[config.mk]
export PLATFORM = ihp-sg13g2
export DESIGN_NAME = seq_shifter
export DESIGN_NICKNAME = d
export VERILOG_FILES = /design/src/rtl/seq_shifter_pkg.sv /design/src/rtl/shift_step.sv /design/src/rtl/seq_shifter.sv
export SDC_FILE = /design/constraint.sdc
export NUM_CORES = 1
export LEC_CHECK = 0
export BUFFER_PORTS_ARGS = -buffer_cell sg13g2_buf_2
export CAP_MARGIN = 20
export CORE_ASPECT_RATIO = 1.75
export CORE_MARGIN = 20
export CORE_UTILIZATION = 50
export CTS_CLUSTER_SIZE = 8
export DETAILED_ROUTE_END_ITERATION = 12
export PLACE_DENSITY_LB_ADDON = 0.05
export SLEW_MARGIN = 20
export SYNTH_ARGS = -nofsm -noshare
export SYNTH_HDL_FRONTEND = slang
export SYNTH_SLANG_ARGS = --single-unit
[constraint.sdc]
create_clock -name clk -period 1.4 [get_ports clk]
set_clock_uncertainty 0.05 [all_clocks]
set_input_delay 0.28 -clock clk [delete_from_list [all_inputs] [get_ports clk]]
set_output_delay 0.28 -clock clk [all_outputs]
set_load 0.005 [all_outputs]
[src/rtl/seq_shifter_pkg.sv]
// Shared constants for the multi-cycle shifter: mode codes and FSM state encoding.
package seq_shifter_pkg;

    localparam logic [2:0] SH_PASS = 3'b000;
    localparam logic [2:0] SH_LSL  = 3'b001;
    localparam logic [2:0] SH_LSR  = 3'b010;
    localparam logic [2:0] SH_ASR  = 3'b011;
    localparam logic [2:0] SH_ROL  = 3'b100;
    localparam logic [2:0] SH_ROR  = 3'b101;

    typedef enum logic [1:0] {
        IDLE  = 2'b00,
        SHIFT = 2'b01,
        DONE  = 2'b10
    } state_t;

    // Codes 110/111 fall through to pass, so only LSL..ROR need the SHIFT state.
    function automatic logic is_shift_mode(input logic [2:0] m);
        return (m >= SH_LSL) && (m <= SH_ROR);
    endfunction

endpackage

[src/rtl/shift_step.sv]
// Combinational single-step shifter: moves a WIDTH-bit value by 0..STEP positions.
module shift_step
    import seq_shifter_pkg::*;
#(
    parameter int WIDTH = 16,
    parameter int STEP  = 1,
    parameter int SW    = $clog2(STEP + 1)
) (
    input  logic [WIDTH-1:0] val_i,
    input  logic [2:0]       mode_i,
    input  logic [SW-1:0]    n_i,
    input  logic             fill_i,
    output logic [WIDTH-1:0] res_o
);

    logic [2*WIDTH-1:0] dbl_l;
    logic [2*WIDTH-1:0] dbl_r;
    logic [WIDTH-1:0]   fill_mask;

    // Rotates come from shifting a doubled copy and taking the wrapped half.
    assign dbl_l     = {val_i, val_i} << n_i;
    assign dbl_r     = {val_i, val_i} >> n_i;
    assign fill_mask = ~({WIDTH{1'b1}} >> n_i);

    always_comb begin
        res_o = val_i;
        case (mode_i)
            SH_LSL:  res_o = val_i << n_i;
            SH_LSR:  res_o = val_i >> n_i;
            SH_ASR:  res_o = (val_i >> n_i) | (fill_i ? fill_mask : '0);
            SH_ROL:  res_o = dbl_l[2*WIDTH-1:WIDTH];
            SH_ROR:  res_o = dbl_r[WIDTH-1:0];
            default: res_o = val_i;
        endcase
    end

endmodule

[src/rtl/seq_shifter.sv]
// Multi-cycle shifter with valid/ready handshake; shifts up to STEP positions per clock.
module seq_shifter
    import seq_shifter_pkg::*;
#(
    parameter int WIDTH = 16,
    parameter int STEP  = 1,
    parameter int AMT_W = $clog2(WIDTH)
) (
    input  logic             clk,
    input  logic             reset,
    input  logic             in_valid,
    output logic             in_ready,
    input  logic [WIDTH-1:0] din,
    input  logic [2:0]       mode,
    input  logic [AMT_W-1:0] amt,
    output logic             out_valid,
    input  logic             out_ready,
    output logic [WIDTH-1:0] dout,
    output logic             busy
);

    localparam int SW = $clog2(STEP + 1);

    state_t           state_q, state_d;
    logic [WIDTH-1:0] work_q, work_d;
    logic [WIDTH-1:0] dout_q, dout_d;
    logic [AMT_W-1:0] count_q, count_d;
    logic [2:0]       mode_q, mode_d;
    logic             fill_q, fill_d;
    logic [SW-1:0]    step_n;
    logic [WIDTH-1:0] step_res;

    // Final step takes only what is left of the count.
    assign step_n = (int'(count_q) < STEP) ? SW'(count_q) : SW'(STEP);

    shift_step #(.WIDTH(WIDTH), .STEP(STEP), .SW(SW)) u_step (
        .val_i  (work_q),
        .mode_i (mode_q),
        .n_i    (step_n),
        .fill_i (fill_q),
        .res_o  (step_res)
    );

    always_comb begin
        state_d = state_q;
        work_d  = work_q;
        dout_d  = dout_q;
        count_d = count_q;
        mode_d  = mode_q;
        fill_d  = fill_q;
        case (state_q)
            IDLE: begin
                if (in_valid) begin
                    work_d  = din;
                    mode_d  = mode;
                    fill_d  = din[WIDTH-1];
                    count_d = amt;
                    if (amt == '0 || !is_shift_mode(mode)) begin
                        dout_d  = din;
                        state_d = DONE;
                    end else begin
                        state_d = SHIFT;
                    end
                end
            end
            SHIFT: begin
                work_d  = step_res;
                count_d = count_q - AMT_W'(step_n);
                if (count_q == AMT_W'(step_n)) begin
                    dout_d  = step_res;
                    state_d = DONE;
                end
            end
            DONE: begin
                if (out_ready) state_d = IDLE;
            end
            default: state_d = IDLE;
        endcase
    end

    always_ff @(posedge clk or posedge reset) begin
        if (reset) begin
            state_q <= IDLE;
            work_q  <= '0;
            dout_q  <= '0;
            count_q <= '0;
            mode_q  <= SH_PASS;
            fill_q  <= 1'b0;
        end else begin
            state_q <= state_d;
            work_q  <= work_d;
            dout_q  <= dout_d;
            count_q <= count_d;
            mode_q  <= mode_d;
            fill_q  <= fill_d;
        end
    end

    assign in_ready  = (state_q == IDLE);
    assign out_valid = (state_q == DONE);
    assign busy      = (state_q != IDLE);
    assign dout      = dout_q;

endmodule

==> results of run 1 <==
-- Yosys cell counts --
library cell / n / area [sq um]
a21o_1: 5 / 63.5
a21oi_1: 12 / 109
a221oi_1: 20 / 290
a22oi_1: 17 / 184
and2_1: 17 / 154
buf_1: 11 / 79.8
buf_2: 9 / 81.6
buf_4: 1 / 14.5
dfrbpq_1: 42 / 2060
inv_1: 11 / 59.9
mux2_1: 16 / 290
nand2_1: 22 / 160
nand2b_1: 17 / 154
nand3_1: 5 / 45.4
nand3b_1: 1 / 12.7
nor2_1: 15 / 109
nor2b_1: 5 / 45.4
nor3_1: 3 / 27.2
nor3_2: 1 / 16.3
nor4_1: 1 / 10.9
nor4_2: 1 / 21.8
o21ai_1: 65 / 590
or3_1: 1 / 12.7
or4_1: 1 / 14.5
xor2_1: 1 / 14.5
-- logic make-up after synthesis --
kind of cell	Yosys count	share of synthesized area, %
xor+xnor	1	0.314
buf+inv	32	5.11
flops	42	44.5
simple gates	90	17.0
mux	16	6.29
compound gates	119	26.8
-- through the flow --
stage	hold slack, ns	instances
after global placement	0.227	371
after detailed placement	0.230	371
final	0.181	388
after CTS	0.171	386
after global routing	0.161	388
after floorplan	0.225	300
-- sequential cells by signal (all words and copies together), names as in the netlist --
name     cells
dout        16
work_q      16
count_q      4
mode_q       3
state_q      2
fill_q       1
-- power breakdown --
group | internal [W] | switching (W) | total (W)
Clock | 0.000249 | 0.000287 | 0.000536
Combinational | 0.00120 | 0.00144 | 0.00264
Sequential | 0.00246 | 0.000410 | 0.00287
-- cell type report --
| cell class | count | area share [%] |
|---|---|---|
| repair buffers | 94 | 15.6 |
| inverters | 11 | 1.10 |
| clock buffers | 9 | 2.39 |
| multi-input cells | 226 | 42.7 |
| flip-flops and latches | 42 | 37.7 |
| clock inverters | 6 | 0.598 |
-- timing repair --
item,in CTS,in global routing
endpoints found under the setup margin,0,13
gates resized for setup,0,2
hold buffers,0,0
setup buffers,0,2
-- cells in the final DEF, fill, tap and decap left out, drive strengths merged --
cell type and count:
a22oi 17, nand3b 1, inv 17, nor2b 5
nand3 5, and2 17, dfrbpq 42, o21ai 65
or4 1, a21oi 12, xor2 1, or3 1
a221oi 20, mux2 16, buf 103, nand2b 17
a21o 5, nor3 4, nor4 2, nand2 22
nor2 15
-- layer usage --
layer / vias up / share of wire (%) / routed length (um) / GRT usage [%]
Metal5: - / 0.51 / 52 / 0
Metal4: 4 / 2.9 / 299 / 0
Metal2: 1184 / 59 / 6040 / 21.7
Metal3: 71 / 37 / 3800 / 10.8
Metal1: 1299 / - / - / -
-- worst max path at each step --
| stage | end | slack (ns) | cells past startpoint |
|---|---|---|---|
| after floorplan | count_q[0] | 0.13 | 1 |
| after global placement | dout[0] | -0.02 | 7 |
| after detailed placement | dout[0] | -0.06 | 7 |
| after CTS | out_valid | 0.04 | 4 |
| after global routing | dout[8] | -0.02 | 6 |
| final | work_q[3] | 0.07 | 6 |
-- worst max-delay path, cell delays in order (launching register included) --
cell	delay (ns)
dfrbpq_1	0.24
or4_1	0.27
buf_4	0.11
mux2_1	0.12
a221oi_1	0.18
a221oi_1	0.12
a21o_1	0.12
==> results_dict.tcl, run 1 <==
set metrics [dict create \
    dpl_cell_area_sq_um 5270 \
    nets 411 \
    ctsLongestPathBuffers 2 \
    gp_congestion 0.484 \
    clkSlewWorstSetupHoldPaths_ns 0.05 \
    area_growth_pct 18.2 \
    initial_core_util_pct 52.7 \
    hold_class "in2reg" \
    crit_path_start "count_q[3]" \
    critPathCaptureType "flop" \
    fin_crit_sh_pct 94.8 \
    grt_pass1_vias 2546 \
    wl_per_cell_um 26.3 \
    cts_buffers 9 \
    fmax_mhz 753 \
    syn_nets 327 \
    regToRegStartpoint "count_q[3]" \
    worst_r2r_endpoint "work_q[3]" \
    cts_tree "done" \
    final_antenna_net_count 0 \
    drc_errors 0 \
    dp_hpwl_mm 8.01 \
    track_usage_pct 7.81 \
    yosys_warnings 1 \
    critPathKind "reg2reg" \
    finalPower_w 0.00605 \
    tightest_slew_ns 0.320 \
    hold_viol 0 \
    drv_fanout 0 \
    ys_seq_elements 42 \
    synth-seq-area-share_pct 44.5 \
    grt_overflow 0 \
    finalCriticalPeriod_ns 1.33 \
    port_buffers 45 \
    num_io_pins 46 \
    drt_iter0_markers 189 \
    cp.required_ns 1.48 \
    holdPathStages 3 \
    final_util_pct 62.3 \
    drive_gt1_share_pct 18.3 \
    r2r_slack_ns 0.07 \
    p_per_area_nw_per_um2 1110 \
    avgViaCountPerCell 6.59 \
    whs_endpoint "state_q[1]" \
    drv_cap 0 \
    status "complete, no violations" \
    finish.instance_area_sq_um 5460 \
    antenna_found_initial 0 \
    clk_latency_ns 0.24 \
    n_fill_cell 499 \
    synth.distinct_cells 25 \
    grt_max_degree 9 \
    cellLeakagePower_nw 230 \
    maxSlewHeadroom_pct 87.2 \
    crit_arrival_ns 1.41 \
    dr_total_vias 2558 \
    irDropWorstVdd_mv 16.8 \
    final_max_slew_viol_count 0 \
    crit_fanout 6 \
    tap_cells 0 \
    h-tree-depth 3 \
    wirelength_mm 10.2 \
    syn_area_per_cell_sq_um 15.4 \
    worstHoldStart "out_ready" \
    numClockSinks 42 \
    num_rows 32 \
    firstDrtPassIters 4 \
    rsz0062_at_grt "yes" \
    start_kind "flop" \
    multiInputGateArea_sq_um 2330 \
    finalSetupViolCount 0 \
    syn_area_sq_um 4620 \
    worst_slack_ns 0.0727 \
    setup_tns_ns 0 \
    cts_root_buf "buf_4" \
    die_w_um 113 \
    reg2reg_depth 6 \
    num_antenna_cells 0 \
    netlist_instances 300 \
    regArea_sq_um 2060 \
    grt_pass1_wl_mm 16.2 \
    coreArea_sq_um 8770 \
    fp.dieArea_sq_um 18800 \
    die_h_um 167 \
    dp_slack_ns -0.0606 \
]
No activity file was read; power rests on OpenSTA's default activity.
==> run 2: changes to the inputs <==
--- a/config.mk
+++ b/config.mk
@@ -5,11 +5,12 @@
 export SDC_FILE = /design/constraint.sdc
 export NUM_CORES = 1
 export LEC_CHECK = 0
+export ABC_AREA = 1
 export BUFFER_PORTS_ARGS = -buffer_cell sg13g2_buf_2
 export CAP_MARGIN = 20
 export CORE_ASPECT_RATIO = 1.75
 export CORE_MARGIN = 20
-export CORE_UTILIZATION = 50
+export CORE_UTILIZATION = 57
 export CTS_CLUSTER_SIZE = 8
 export DETAILED_ROUTE_END_ITERATION = 12
 export PLACE_DENSITY_LB_ADDON = 0.05
==> run 2 against run 1 <==
- worst setup slack improved by 0.048 ns
- combinational power fell by 2%
- sequential share of layout area fell by 0.35 points
- wire length fell by 3.6%
- core utilization rose by 6.2 points
- critical path depth rose by 3
- critical path type unchanged
==> results_dict.tcl, run 2 <==
set metrics [dict create \
    syn_nets 406 \
    nets 485 \
    irDropWorstVdd_mv 13.4 \
    postCtsSetupRepairBufs 0 \
    coreArea_sq_um 8040 \
    fin_crit_sh_pct 91.4 \
    avgViaCountPerCell 5.81 \
    synth_compound_area_share_pct 4.53 \
    num_antenna_cells 0 \
    die_w_um 109 \
    ys_seq_elements 42 \
    p_per_area_nw_per_um2 1070 \
    ctsLongestPathBuffers 2 \
    mostFrequentLayoutCell "nand2_1" \
    drive_gt1_share_pct 14.5 \
    worst_slack_ns 0.121 \
    maxSlewHeadroom_pct 91.4 \
    setup_tns_ns 0 \
    synth_comb_area_leader "simple AND/OR/NAND/NOR gates" \
    area_growth_pct 16.5 \
    num_io_pins 46 \
    synthDominantCellAreaShare_pct 43.5 \
    track_usage_pct 8.27 \
    critPathCaptureType "flop" \
    cp.required_ns 1.46 \
    syn_area_sq_um 4730 \
    initial_core_util_pct 58.8 \
    dp_slack_ns 0.144 \
    num_rows 31 \
    dr_total_vias 2682 \
    port_buffers 45 \
    synth_common_cells "146 x nand2_1, 50 x nand3_1, 42 x dfrbpq_1" \
    drv_cap 0 \
    yosysTopAreaCell "dfrbpq_1" \
    grt_pass1_vias 2568 \
    clk_latency_ns 0.23 \
    grt_max_degree 9 \
    gp_congestion 0.516 \
    crit_arrival_ns 1.34 \
    hold_ws_ns 0.180 \
    fmax_mhz 782 \
    dp_hpwl_mm 8.02 \
    rsz0062_at_grt "no" \
    cts_buffers 9 \
    yosysMostFrequentCell "nand2_1" \
    syn_area_per_cell_sq_um 12.5 \
    ys.flop_type "dfrbpq_1" \
    drv_fanout 0 \
    critPathKind "reg2reg" \
    hold_buffers 0 \
    firstDrtPassIters 4 \
    die_h_um 161 \
    grt_overflow 0 \
    tap_cells 0 \
    synth_xor_area_share_pct 0 \
    h-tree-depth 3 \
    final_cell_mix "146 x nand2_1, 52 x buf_2, 50 x nand3_1" \
    finish.instance_area_sq_um 5510 \
    wl_per_cell_um 21.3 \
    synthSimpleGateAreaFrac_pct 46.6 \
    cts_root_buf "buf_4" \
    synth.area.mux_share_pct 0 \
    cellLeakagePower_nw 178 \
    grt_pass1_wl_mm 16.0 \
    yosys_warnings 1 \
    finalSetupViolCount 0 \
    fp.dieArea_sq_um 17500 \
    tightest_slew_ns 0.216 \
    synth_area_leaders "dfrbpq_1 43%, nand2_1 22%, nand3_1 9.6%" \
    hold_viol 0 \
    clkSlewWorstSetupHoldPaths_ns 0.05 \
    wirelength_mm 9.83 \
    synth-seq-area-share_pct 43.5 \
    drt_iter0_markers 174 \
    crit_fanout 7 \
    netlist_instances 379 \
    final_antenna_net_count 0 \
    dpl_cell_area_sq_um 5350 \
    finalCriticalPeriod_ns 1.28 \
    status "complete, no violations" \
    final_max_slew_viol_count 0 \
    post_cts_resized 0 \
    start_kind "flop" \
    cts_tree "done" \
    synth.distinct_cells 19 \
    hold_class "in2reg" \
    numClockSinks 42 \
    drc_errors 0 \
    antenna_found_initial 0 \
]
[run 2: kinds of logic after synthesis]
logic type / Yosys count
compound gates: 23
flops: 42
buf+inv: 40
simple gates: 274
[run 2: worst max-delay path: stages (launching register included)]
cell and delay (ns):
dfrbpq_1 0.20, nor2_2 0.11, buf_1 0.14, buf_1 0.15, nand4_1 0.18, nand2_1 0.08
nand2_1 0.05, nand3_1 0.06, nand3_1 0.07, nand2_1 0.06
[run 2: per-layer routing]
layer	track usage [%]	vias to the layer above	routed length, um
Metal1	-	1410	-
Metal2	23.9	1181	5420
Metal3	10.8	89	3860
Metal4	0.278	2	537
Metal5	0	-	5
[run 2: path summary, 6_finish.rpt]
check,start,endpoint,slack (ns),cells after the start
worst min-delay path,mode[0],mode_q[0],0.18,3
min in group asynchronous,reset,dout[4],0.37,2
worst min register to register,dout[5],dout[5],0.25,2
max in group asynchronous,reset,dout[11],0.64,4
worst max-delay path,count_q[1],work_q[13],0.12,9
worst max register to register,count_q[1],work_q[13],0.12,9
[run 2: final cells by class]
| type | count | area [sq um] |
|---|---|---|
| flip-flops and latches | 42 | 2060 |
| repair buffers | 84 | 737 |
| fillers | 464 | 2530 |
| clock buffers | 9 | 131 |
| multi-input cells | 297 | 2420 |
| clock inverters | 6 | 32.7 |
| inverters | 24 | 136 |
[run 2: stage by stage]
stage	power (W)	std cells	util, %
final	0.00590	462	68.5
after global routing	0.00636	462	68.5
after CTS	0.00592	462	68.5
after detailed placement	0.00539	447	66.5
after global placement	0.00533	447	66.5
after floorplan	0.00445	379	-
[run 2: report_power, final]
group          internal [W]  switching [W]  total [W]
clock              0.000249       0.000278   0.000527
combinational       0.00101        0.00159    0.00260
sequential          0.00248       0.000295    0.00277
total               0.00374        0.00216    0.00590
==> run 3: changes to the inputs <==
--- a/config.mk
+++ b/config.mk
@@ -10,7 +10,7 @@
 export CAP_MARGIN = 20
 export CORE_ASPECT_RATIO = 1.75
 export CORE_MARGIN = 20
-export CORE_UTILIZATION = 57
+export CORE_UTILIZATION = 52
 export CTS_CLUSTER_SIZE = 8
 export DETAILED_ROUTE_END_ITERATION = 12
 export PLACE_DENSITY_LB_ADDON = 0.05
==> constraint.sdc (replaced) <==
create_clock -name clk -period 1.1 [get_ports clk]
set_clock_uncertainty 0.05 [all_clocks]
set_input_delay 0.22 -clock clk [delete_from_list [all_inputs] [get_ports clk]]
set_output_delay 0.22 -clock clk [all_outputs]
set_load 0.005 [all_outputs]
==> run 3 against run 2 <==
- clock-buffer cell count did not move
- largest cell class unchanged
- worst setup slack got worse by 0.16 ns
- worst hold slack got worse by 0.055 ns
- first-iteration DRC count decreased by 8.6%
- the flow now finishes with violations (setup timing)
- non-clock buffer count up 32
- register-to-register slack lost 0.16 ns
- power grew 50%
- critical path depth unchanged
==> results_dict.tcl, run 3 (synthesized netlist as in run 2, its figures left out) <==
set metrics [dict create \
    grt_max_degree 9 \
    worst_slack_ns -0.0412 \
    tightest_slew_ns 0.209 \
    drt_iter0_markers 159 \
    drive_gt1_share_pct 26.3 \
    critPathCaptureType "flop" \
    ctsLongestPathBuffers 2 \
    finalPower_w 0.00883 \
    clkSlewWorstSetupHoldPaths_ns 0.04 \
    clk_latency_ns 0.24 \
    final_antenna_net_count 0 \
    dp_slack_ns -0.122 \
    finalCriticalPeriod_ns 1.14 \
    final_max_slew_viol_count 0 \
    hold_buffers 0 \
    dr_total_vias 2768 \
    cts_buffers 9 \
    mostFrequentLayoutCell "nand2_1" \
    port_buffers 45 \
    crit_path_start "count_q[2]" \
    dp.cells 474 \
    violations "setup timing" \
    num_antenna_cells 0 \
    h-tree-depth 3 \
    rsz0062_at_grt "yes" \
    dp_hpwl_mm 8.41 \
    cts_root_buf "buf_4" \
    n_fill_cell 456 \
    avgViaCountPerCell 5.60 \
    regToRegStartpoint "count_q[2]" \
    numClockSinks 42 \
    hold_viol 0 \
    cellLeakagePower_nw 184 \
    cts_tree "done" \
    area_growth_pct 32.8 \
    worstHoldStart "amt[3]" \
    fp.dieArea_sq_um 18600 \
    fmax_mhz 876 \
    finalSetupViolCount 17 \
    tap_cells 0 \
    grt_overflow 0 \
    critPathKind "reg2reg" \
    final_cell_mix "126 x nand2_1, 55 x buf_2, 50 x nand3_1" \
    grt_pass1_vias 2692 \
    grt_pass1_wl_mm 16.5 \
    hold_class "in2reg" \
    drc_errors 0 \
    maxSlewHeadroom_pct 91.7 \
    nets 517 \
    drv_fanout 0 \
    fin_crit_sh_pct 104 \
    track_usage_pct 8.03 \
    coreArea_sq_um 8650 \
    stdcell_count 494 \
    start_kind "flop" \
    drv_cap 0 \
    crit_fanout 4 \
    cp.required_ns 1.16 \
    irDropWorstVdd_mv 21.6 \
    crit_arrival_ns 1.21 \
    firstDrtPassIters 5 \
    status "finished, violations left" \
    setup_tns_ns -0.210 \
    num_io_pins 46 \
    wirelength_mm 10.6 \
    p_per_area_nw_per_um2 1410 \
    wl_per_cell_um 21.5 \
    initial_core_util_pct 54.7 \
    gp_congestion 0.526 \
    antenna_found_initial 0 \
    die_h_um 166 \
    die_w_um 112 \
    num_rows 32 \
]
==> run 3: power breakdown <==
part           switching, W  total, W  internal (W)
clock              0.000353  0.000670      0.000317
sequential         0.000400   0.00357       0.00316
combinational       0.00236   0.00460       0.00224
total               0.00311   0.00883       0.00572
==> run 3: cell type report <==
type | count | area (sq um) | area share (%)
repair buffers | 116 | 1360 | 21.6
clock inverters | 6 | 32.7 | 0.520
inverters | 24 | 151 | 2.40
clock buffers | 9 | 131 | 2.08
flip-flops and latches | 42 | 2060 | 32.8
multi-input cells | 297 | 2550 | 40.5
==> run 3: layer usage <==
| metal | vias up | global-route usage (%) | wire length (um) |
|---|---|---|---|
| Metal1 | 1481 | - | - |
| Metal2 | 1182 | 22.6 | 6130 |
| Metal3 | 103 | 10.9 | 3920 |
| Metal4 | 2 | 0 | 556 |
| Metal5 | - | 0 | 10 |
==> run 3: repair_timing <==
action                     CTS  global route
gates resized for setup     26            35
cloned                       0             0
setup buffers                2             3
pin swaps                   12            18
setup endpoints to repair   33            38
==> run 3: path summary, 6_finish.rpt <==
path / endpoint / slack, ns / depth (start not counted)
max: dout[13] / -0.04 / 9
min: count_q[3] / 0.12 / 3
max reg2reg: dout[13] / -0.04 / 9
min reg2reg: dout[10] / 0.24 / 2
max in group asynchronous: work_q[11] / 0.51 / 3
min in group asynchronous: fill_q / 0.20 / 2
==> run 3: critical path, cell delays in order (launching register included) <==
cell	delay, ns
dfrbpq_1	0.19
nor2_2	0.11
inv_1	0.05
o21ai_1	0.12
nand2_1	0.09
nor2_2	0.08
buf_8	0.11
buf_8	0.08
nand3_1	0.10
nand2_1	0.05
==> run 3: per-stage QoR <==
step / hold slack (ns) / util [%] / area (sq um)
floorplan: 0.218 / - / 4760
global placement: 0.230 / 65.9 / 5700
detailed placement: 0.232 / 65.9 / 5700
CTS: 0.111 / 69.5 / 6010
global route: 0.103 / 72.6 / 6280
finish: 0.124 / 72.6 / 6280
